## config.mk

```make
export PLATFORM = ihp-sg13g2
export DESIGN_NAME = vga_timing_gen
export DESIGN_NICKNAME = d
export VERILOG_FILES = /design/src/rtl/vga_timing_gen.sv
export SDC_FILE = /design/constraint.sdc
export NUM_CORES = 1
export LEC_CHECK = 0
export ABC_AREA = 1
export BUFFER_PORTS_ARGS = -buffer_cell sg13g2_buf_2
export CAP_MARGIN = 20
export CORE_UTILIZATION = 55
export DETAILED_ROUTE_END_ITERATION = 16
export GPL_ROUTABILITY_DRIVEN = 0
export PLACE_DENSITY = 0.82
export SYNTH_ARGS = -nofsm -noshare
export SYNTH_HDL_FRONTEND = slang
export SYNTH_SLANG_ARGS = --single-unit
```

## constraint.sdc

```tcl
create_clock -name clk -period 1.2 [get_ports clk]
set_clock_uncertainty 0.05 [all_clocks]
set_input_delay 0.18 -clock clk [delete_from_list [all_inputs] [get_ports clk]]
set_output_delay 0.18 -clock clk [all_outputs]
set_load 0.01 [all_outputs]
```

## src/rtl/vga_timing_gen.sv

```systemverilog
// Parametrised VGA timing generator: sync, blanking, pixel strobe, addresses and a sync delay line.
// Define VGA_TEST_PATTERN_EN to drive eight vertical colour bars on pattern_rgb.
module vga_timing_gen #(
  parameter int unsigned H_ACTIVE = 640,
  parameter int unsigned H_FP     = 16,
  parameter int unsigned H_SYNC   = 96,
  parameter int unsigned H_BP     = 48,
  parameter int unsigned V_ACTIVE = 480,
  parameter int unsigned V_FP     = 10,
  parameter int unsigned V_SYNC   = 2,
  parameter int unsigned V_BP     = 33,
  parameter int unsigned CLK_DIV  = 4,
  parameter bit          HS_POL   = 1'b0,
  parameter bit          VS_POL   = 1'b0,
  parameter int unsigned SYNC_DLY = 0,
  localparam int unsigned ColW = (H_ACTIVE > 1) ? $clog2(H_ACTIVE) : 1,
  localparam int unsigned RowW = (V_ACTIVE > 1) ? $clog2(V_ACTIVE) : 1
) (
  input  logic            clk,
  input  logic            reset,
  input  logic            en,
  output logic            pix_en,
  output logic            HS,
  output logic            VS,
  output logic            blank,
  output logic            hblank,
  output logic            vblank,
  output logic            line_start,
  output logic            frame_start,
  output logic [ColW-1:0] col,
  output logic [RowW-1:0] row,
  output logic [23:0]     pattern_rgb
);

  localparam int unsigned HTot = H_ACTIVE + H_FP + H_SYNC + H_BP;
  localparam int unsigned VTot = V_ACTIVE + V_FP + V_SYNC + V_BP;
  localparam int unsigned HW   = (HTot > 1) ? $clog2(HTot) : 1;
  localparam int unsigned VW   = (VTot > 1) ? $clog2(VTot) : 1;
  localparam int unsigned DW   = (CLK_DIV > 1) ? $clog2(CLK_DIV) : 1;

  localparam logic [DW-1:0] DivLast = DW'(CLK_DIV - 1);
  localparam logic [HW-1:0] HLast   = HW'(HTot - 1);
  localparam logic [VW-1:0] VLast   = VW'(VTot - 1);

  // One extra bit so a sync window ending exactly at the line total still fits.
  localparam logic [HW:0] HActEnd  = (HW+1)'(H_ACTIVE);
  localparam logic [HW:0] HSyncBeg = (HW+1)'(H_ACTIVE + H_FP);
  localparam logic [HW:0] HSyncEnd = (HW+1)'(H_ACTIVE + H_FP + H_SYNC);
  localparam logic [VW:0] VActEnd  = (VW+1)'(V_ACTIVE);
  localparam logic [VW:0] VSyncBeg = (VW+1)'(V_ACTIVE + V_FP);
  localparam logic [VW:0] VSyncEnd = (VW+1)'(V_ACTIVE + V_FP + V_SYNC);

  // Bundle order: {HS, VS, blank, hblank, vblank}.
  localparam logic [4:0] SyncIdle = {~HS_POL, ~VS_POL, 3'b111};

  logic [DW-1:0]   div_q, div_d;
  logic [HW-1:0]   h_q, h_d;
  logic [VW-1:0]   v_q, v_d;
  logic [4:0]      sync_q, sync_d;
  logic            pix_en_q, pix_en_d;
  logic            line_start_q, line_start_d;
  logic            frame_start_q, frame_start_d;
  logic [ColW-1:0] col_q, col_d;
  logic [RowW-1:0] row_q, row_d;

  logic       tick;
  logic [HW:0] hx;
  logic [VW:0] vx;
  logic       hblank_c, vblank_c, blank_c, hsync_c, vsync_c;
  logic [4:0] sync_cur, sync_out;

  always_comb begin
    tick = en && (div_q == DivLast);
    div_d = div_q;
    if (en) begin
      div_d = tick ? '0 : div_q + DW'(1);
    end

    h_d = h_q;
    v_d = v_q;
    if (tick) begin
      if (h_q == HLast) begin
        h_d = '0;
        v_d = (v_q == VLast) ? '0 : v_q + VW'(1);
      end else begin
        h_d = h_q + HW'(1);
      end
    end

    hx       = {1'b0, h_q};
    vx       = {1'b0, v_q};
    hblank_c = hx >= HActEnd;
    vblank_c = vx >= VActEnd;
    blank_c  = hblank_c | vblank_c;
    hsync_c  = (hx >= HSyncBeg) && (hx < HSyncEnd);
    vsync_c  = (vx >= VSyncBeg) && (vx < VSyncEnd);
    sync_cur = {hsync_c ? HS_POL : ~HS_POL, vsync_c ? VS_POL : ~VS_POL,
                blank_c, hblank_c, vblank_c};

    pix_en_d      = tick;
    line_start_d  = tick && (h_q == '0);
    frame_start_d = tick && (h_q == '0) && (v_q == '0);

    sync_d = sync_q;
    col_d  = col_q;
    row_d  = row_q;
    if (tick) begin
      sync_d = sync_out;
      if (!blank_c) begin
        col_d = h_q[ColW-1:0];
        row_d = v_q[RowW-1:0];
      end
    end
  end

  always_ff @(posedge clk) begin
    if (reset) begin
      div_q         <= '0;
      h_q           <= '0;
      v_q           <= '0;
      sync_q        <= SyncIdle;
      pix_en_q      <= 1'b0;
      line_start_q  <= 1'b0;
      frame_start_q <= 1'b0;
      col_q         <= '0;
      row_q         <= '0;
    end else begin
      div_q         <= div_d;
      h_q           <= h_d;
      v_q           <= v_d;
      sync_q        <= sync_d;
      pix_en_q      <= pix_en_d;
      line_start_q  <= line_start_d;
      frame_start_q <= frame_start_d;
      col_q         <= col_d;
      row_q         <= row_d;
    end
  end

  // Sync/blank shift register, advanced only on pixel ticks.
  if (SYNC_DLY == 0) begin : g_no_dly
    assign sync_out = sync_cur;
  end else begin : g_dly
    logic [4:0] dly_q [SYNC_DLY];
    logic [4:0] dly_d [SYNC_DLY];

    always_comb begin
      for (int i = 0; i < int'(SYNC_DLY); i++) begin
        dly_d[i] = dly_q[i];
      end
      if (tick) begin
        dly_d[0] = sync_cur;
        for (int i = 1; i < int'(SYNC_DLY); i++) begin
          dly_d[i] = dly_q[i-1];
        end
      end
    end

    always_ff @(posedge clk) begin
      for (int i = 0; i < int'(SYNC_DLY); i++) begin
        if (reset) begin
          dly_q[i] <= SyncIdle;
        end else begin
          dly_q[i] <= dly_d[i];
        end
      end
    end

    assign sync_out = dly_q[SYNC_DLY-1];
  end

`ifdef VGA_TEST_PATTERN_EN
  logic [23:0] rgb_q, rgb_d;
  logic [2:0]  bar;

  always_comb begin
    bar   = 3'((32'(h_q) * 32'd8) / 32'(H_ACTIVE));
    rgb_d = rgb_q;
    if (tick) begin
      rgb_d = blank_c ? 24'h0 : {{8{bar[2]}}, {8{bar[1]}}, {8{bar[0]}}};
    end
  end

  always_ff @(posedge clk) begin
    if (reset) begin
      rgb_q <= 24'h0;
    end else begin
      rgb_q <= rgb_d;
    end
  end

  assign pattern_rgb = rgb_q;
`else
  assign pattern_rgb = 24'h0;
`endif

  assign pix_en      = pix_en_q;
  assign HS          = sync_q[4];
  assign VS          = sync_q[3];
  assign blank       = sync_q[2];
  assign hblank      = sync_q[1];
  assign vblank      = sync_q[0];
  assign line_start  = line_start_q;
  assign frame_start = frame_start_q;
  assign col         = col_q;
  assign row         = row_q;

endmodule

```

==> impl_metrics.tcl, run 1 <==
set metrics [dict create \
    totalNegativeSetupSlack_ps 0 \
    yosys_warnings 1 \
    grt_pass1_vias 2102 \
    antenna_found_initial 0 \
    swShare_pct 15.0 \
    switchingPower_mw 0.445 \
    final-hold-violation-count 0 \
    cts_max_path_buffers 2 \
    crit_path_end_kind "register" \
    drv_cap 0 \
    grt-ovfl-total 0 \
    ys_seq_area_share_pct 54.7 \
    finalPower_mw 2.97 \
    power_density_nw_per_um2 542 \
    fmax_ghz 0.850 \
    setup_viol 0 \
    cts.sinks 49 \
    min_path_cells 2 \
    sequentialPowerShare_pct 74.4 \
    avgRoutedWirePerCell_um 18.8 \
    finish.utilization_pct 70.9 \
    finalCritPeriodShare_pct 98.1 \
    insertion_delay_ps 230 \
    clock_power_share_pct 21.9 \
    avgViaCountPerCell 4.97 \
    cpPeakStageDelay_ps 200 \
    max-vdd-ir-drop_v 0.00353 \
    slew-limit-headroom_pct 89.1 \
    drt_iter0_markers 165 \
    drv_fanout 0 \
    layout-drive-gt1-share_pct 18.5 \
    ant_nets 0 \
    dpl_cell_area_um2 5160 \
    nWellTaps 0 \
    grt_max_degree 9 \
    port_buffers 29 \
    dr.pass1.iters 4 \
    tightestPinTransition_ps 272 \
    cts_tree "done" \
    synth_seq_cells 49 \
    p_leak_nw 163 \
    start_util_pct 56.9 \
    track_usage_pct 7.03 \
    drc 0 \
    synth_cell_types 24 \
    nFillCells 386 \
    slew_violations 0 \
    num_vias 2072 \
    setup_slack_ps 23.0 \
    hpwl_mm 6.25 \
    outcome "finished, final reports clean" \
    cts_buffers 9 \
    core_um2 7720 \
    cts_root_buffer "buf_4" \
    power_frac_comb_pct 3.7 \
    period_minus_slack_ps 1180 \
    worstPathRequired_ps 1250 \
    critPathKind "register to register" \
    dieArea_um2 15500 \
    crit_chain "nand2_2 -> nor2_2 -> nand2_2 -> nor3_2 -> buf_1 -> a21oi_1 -> nor3_2" \
    final_cell_area_um2 5480 \
    grt_pass1_wl_mm 12.5 \
    regArea_um2 2410 \
    rsz0062_at_grt "yes" \
    arrival_ps 1230 \
    place_ws_ps 23.7 \
    die_y_um 124 \
    r2r_cells 7 \
    multi_input_area_um2 1570 \
    clkTransAtPathRegs_ps 50 \
    crit_path_top_delay_cell "dfrbpq_2" \
    num_antenna_cells 0 \
    die_w_um 124 \
    min_path_type "input port to register" \
    cts_hold_buffers 0 \
    htree_levels 3 \
    p_int_mw 2.52 \
    setup.worst_path.start_class "register" \
    core.rowCount 23 \
    layout.nets 415 \
    cp_max_fo 6 \
    syn-mean-instance-area_um2 15.0 \
    syn2layout_area_growth_pct 24.8 \
    ios 54 \
    syn_area_um2 4390 \
    wl_mm 7.82 \
    synthCells 293 \
]
==> cells by family after synthesis <==
kind of cell / Yosys count / synth area share [%]
AND/OR/NAND/NOR: 148 / 28.3
buffers and inverters: 67 / 10.8
flip-flops: 49 / 54.7
AO/OA/AOI/OAI: 27 / 5.82
other: 2 / 0.331
==> placed cells by master, fill, tap and decap left out, types with 3 or more instances in the layout <==
cell type,instances
nand2_1,17
nand4_1,4
nor2_2,5
tielo,24
buf_2,33
nor2_1,60
dfrbpq_2,6
o21ai_1,9
inv_1,42
tiehi,49
nand3_1,11
dfrbpq_1,43
nor3_2,8
nor3_1,28
nor2b_2,3
buf_1,31
a22oi_1,6
nand2_2,6
a21oi_1,10
buf_4,10
==> synth_stat cells (all sizes together) <==
cell type / number / share of area, %
a21oi: 12 / 2.5
a22oi: 6 / 1.5
and2: 2 / 0.41
buf: 30 / 6.1
dfrbpq: 49 / 55
inv: 37 / 4.8
nand2: 23 / 4.1
nand2b: 1 / 0.21
nand3: 11 / 2.3
nand4: 4 / 0.99
nor2: 65 / 11
nor2b: 5 / 1.2
nor3: 36 / 7.9
nor4: 1 / 0.25
o21ai: 9 / 1.9
tiehi: 1 / 0.17
tielo: 1 / 0.17
==> sequential cells by signal, summed over array words and instances (netlist names) <==
signal / count
v_q: 10
row: 9
frame_start: 1
pix_en: 1
col: 10
h_q: 10
div_q: 2
line_start: 1
sync_q: 5
==> critical path, delay by kind of cell, from the launching register on <==
kind / cells / cell delay (ps)
flip-flops: 1 / 200
buffers and inverters: 1 / 120
AND/OR/NAND/NOR: 5 / 590
AO/OA/AOI/OAI: 1 / 80
==> per-layer routing <==
| layer | track usage (%) | vias to the layer above | wire length, µm |
|---|---|---|---|
| Metal1 | - | 1129 | - |
| Metal2 | 18.0 | 874 | 4100 |
| Metal3 | 10.9 | 69 | 3420 |
| Metal4 | 0.0610 | 0 | 310 |
| Metal5 | 0 | - | 0 |
==> stage by stage <==
step | hold WS, ps | instances
after floorplan | 202 | 364
after global placement | 237 | 394
after detailed placement | 245 | 394
after CTS | 48.9 | 410
after global routing | 31.5 | 417
final | 52.8 | 417
==> cell type report <==
type | instances | area share (%)
tie cells | 73 | 9.68
repair buffers | 67 | 10.7
multi-input cells | 175 | 28.6
flip-flops and latches | 49 | 44.0
clock buffers | 9 | 2.39
inverters | 37 | 3.88
clock inverters | 7 | 0.696
==> path summary, 6_finish.rpt <==
kind	slack (ps)	startpoint	to
setup reg to reg	20	div_q[0]$_SDFFE_PP0P_	v_q[2]$_SDFFE_PP0P_
hold / removal	50	en	div_q[0]$_SDFFE_PP0P_
hold reg to reg	240	div_q[0]$_SDFFE_PP0P_	div_q[0]$_SDFFE_PP0P_
setup / recovery	20	div_q[0]$_SDFFE_PP0P_	v_q[2]$_SDFFE_PP0P_
==> timing repair <==
item | CTS | global route
setup buffers | 0 | 7
setup endpoints to repair | 0 | 32
gates resized for setup | 0 | 24
==> power by group through the flow <==
stage / combinational (mW) / clock, mW / sequential, mW
finish: 0.110 / 0.651 / 2.21
CTS: 0.0994 / 0.674 / 2.21
detailed placement: 0.0991 / 0 / 2.24
global route: 0.125 / 0.734 / 2.21
global placement: 0.0986 / 0 / 2.24
floorplan: 0.0842 / 0 / 2.24
No activity file was read; power rests on OpenSTA's default activity.
==> inputs of run 2 (changes only) <==
--- a/config.mk
+++ b/config.mk
@@ -5,13 +5,12 @@
 export SDC_FILE = /design/constraint.sdc
 export NUM_CORES = 1
 export LEC_CHECK = 0
-export ABC_AREA = 1
 export BUFFER_PORTS_ARGS = -buffer_cell sg13g2_buf_2
-export CAP_MARGIN = 20
+export CORE_MARGIN = 20
 export CORE_UTILIZATION = 55
 export DETAILED_ROUTE_END_ITERATION = 16
 export GPL_ROUTABILITY_DRIVEN = 0
-export PLACE_DENSITY = 0.82
+export PLACE_DENSITY = 0.81
 export SYNTH_ARGS = -nofsm -noshare
 export SYNTH_HDL_FRONTEND = slang
 export SYNTH_SLANG_ARGS = --single-unit
==> impl_metrics.tcl, run 2 <==
set metrics [dict create \
    setup.worst_path.start_class "register" \
    synth_commonest_cells "dfrbpq_1 (49), nand2_1 (48), a21oi_1 (31)" \
    wl_mm 8.12 \
    drv_cap 0 \
    final-hold-violation-count 0 \
    num_vias 2052 \
    layout.nets 396 \
    num_antenna_cells 0 \
    yosysMostFrequentCell "dfrbpq_1" \
    grt_max_degree 9 \
    syn-mean-instance-area_um2 16.1 \
    critPathKind "register to register" \
    port_buffers 29 \
    htree_levels 3 \
    cts.sinks 49 \
    dpl_cell_area_um2 5170 \
    start_util_pct 57.4 \
    yosys_warnings 1 \
    cts_tree "done" \
    synth_area_leaders "dfrbpq_1 (53%), nand2_1 (7.7%), a21oi_1 (6.2%)" \
    cts_buffers 9 \
    grt-ovfl-total 0 \
    grt_pass1_vias 2015 \
    core.rowCount 23 \
    max-vdd-ir-drop_v 0.00536 \
    synth_cell_types 27 \
    mostFrequentLayoutCells "tiehi (49), nand2_1 (48), dfrbpq_1 (48)" \
    place_ws_ps -82.1 \
    place_inst 372 \
    core_um2 7850 \
    rsz0062_at_grt "yes" \
    min_path_type "input port to register" \
    arrival_ps 1240 \
    finalCritPeriodShare_pct 97.9 \
    final_cell_area_um2 5480 \
    yosysTopAreaCellShare_pct 53.3 \
    layout-drive-gt1-share_pct 13.3 \
    slew_violations 0 \
    dieArea_um2 17000 \
    yosysTopAreaCell "dfrbpq_1" \
    tightestPinTransition_ps 223 \
    clkTransAtPathRegs_ps 50 \
    p_leak_nw 170 \
    ant_nets 0 \
    worstPathRequired_ps 1260 \
    cp_max_fo 7 \
    final_common_cell "tiehi" \
    avgRoutedWirePerCell_um 20.4 \
    stdcell_count 398 \
    antenna_found_initial 0 \
    slew-limit-headroom_pct 91.1 \
    syn_area_um2 4500 \
    synth_seq_cells 49 \
    drv_fanout 0 \
    synthCells 279 \
    syn2layout_area_growth_pct 21.7 \
    outcome "finished, final reports clean" \
    cts_root_buffer "buf_4" \
    grt_pass1_wl_mm 12.7 \
    track_usage_pct 6.65 \
    avgViaCountPerCell 5.16 \
    power_density_nw_per_um2 537 \
    ios 54 \
    setup_slack_ps 25.3 \
    totalNegativeSetupSlack_ps 0 \
    cts_max_path_buffers 2 \
    die_y_um 130 \
    drt_iter0_markers 95 \
    fmax_ghz 0.851 \
    drc 0 \
    finish.utilization_pct 69.8 \
    crit_path_end_kind "register" \
    ys_seq_area_share_pct 53.3 \
    setup_viol 0 \
    insertion_delay_ps 240 \
    nWellTaps 0 \
    hpwl_mm 6.30 \
    ys.flop_type "dfrbpq_1" \
    die_w_um 130 \
    period_minus_slack_ps 1170 \
    dr.pass1.iters 4 \
]
## run 2: cell types whose count changed in the layout (fill, tap and decap cells not counted), sizes merged, moves of 10 or more
cell / delta
a21oi: +19
inv: -29
nand2: +25
nand4: +10
nor2: -50
nor3: -32
## run 2: stage by stage
stage,power (mW),hold WS (ps)
after floorplan,2.30,238
after global routing,3.04,56.9
after CTS,2.95,73.0
final,2.94,81.1
after detailed placement,2.30,241
after global placement,2.30,236
## run 2: cells by family after synthesis
kind of cell | share of synthesized area, %
compound gates | 10.2
simple gates | 23.9
xor+xnor | 3.22
other cells | 0.322
buf+inv | 9.03
flops | 53.3
## run 2: final cells by class
class / instances / area, µm²
Clock buffer: 9 / 131
Clock inverter: 7 / 38.1
Fill cell: 384 / 2370
Inverter: 8 / 43.5
Multi-Input combinational cell: 179 / 1680
Sequential cell: 49 / 2400
Tie cell: 73 / 530
Timing Repair Buffer: 73 / 651
## run 2: timing repair
action                                  CTS  global route
endpoints found under the setup margin   19            21
resized for setup                         3            13
setup buffers                             0            10
pin swaps                                 0             6
hold buffers                              0             0
endpoints found under the hold margin     0             0
## run 2: path summary, 6_finish.rpt
check / start / end / slack, ps / depth (start not counted)
max: div_q[1]$_SDFFE_PP0P_ / v_q[7]$_SDFFE_PP0P_ / 30 / 7
min: reset / h_q[7]$_SDFFE_PP0P_ / 80 / 2
max reg2reg: div_q[1]$_SDFFE_PP0P_ / v_q[7]$_SDFFE_PP0P_ / 30 / 7
min reg2reg: row[2]$_SDFFE_PP0P_ / row[2]$_SDFFE_PP0P_ / 250 / 2
## run 2: per-layer routing
metal | global-route usage [%] | vias to the layer above | routed length, µm
Metal1 | - | 1130 | -
Metal2 | 18.5 | 867 | 4660
Metal3 | 9.34 | 55 | 3130
Metal4 | 0 | 0 | 338
Metal5 | 0 | - | 0
## run 2: power breakdown
group	switching, mW	total [mW]	internal, mW
Sequential	0.00345	2.19	2.19
Clock	0.367	0.661	0.294
Combinational	0.0687	0.0877	0.0190
Total	0.439	2.94	2.50
## run 2: worst max-delay path, cell delays in order (launching register included)
cell and delay, ps:
dfrbpq_2 210, and3_2 190, buf_1 100, nand4_1 100, buf_4 130, buf_8 80
or3_1 120, a21oi_1 70
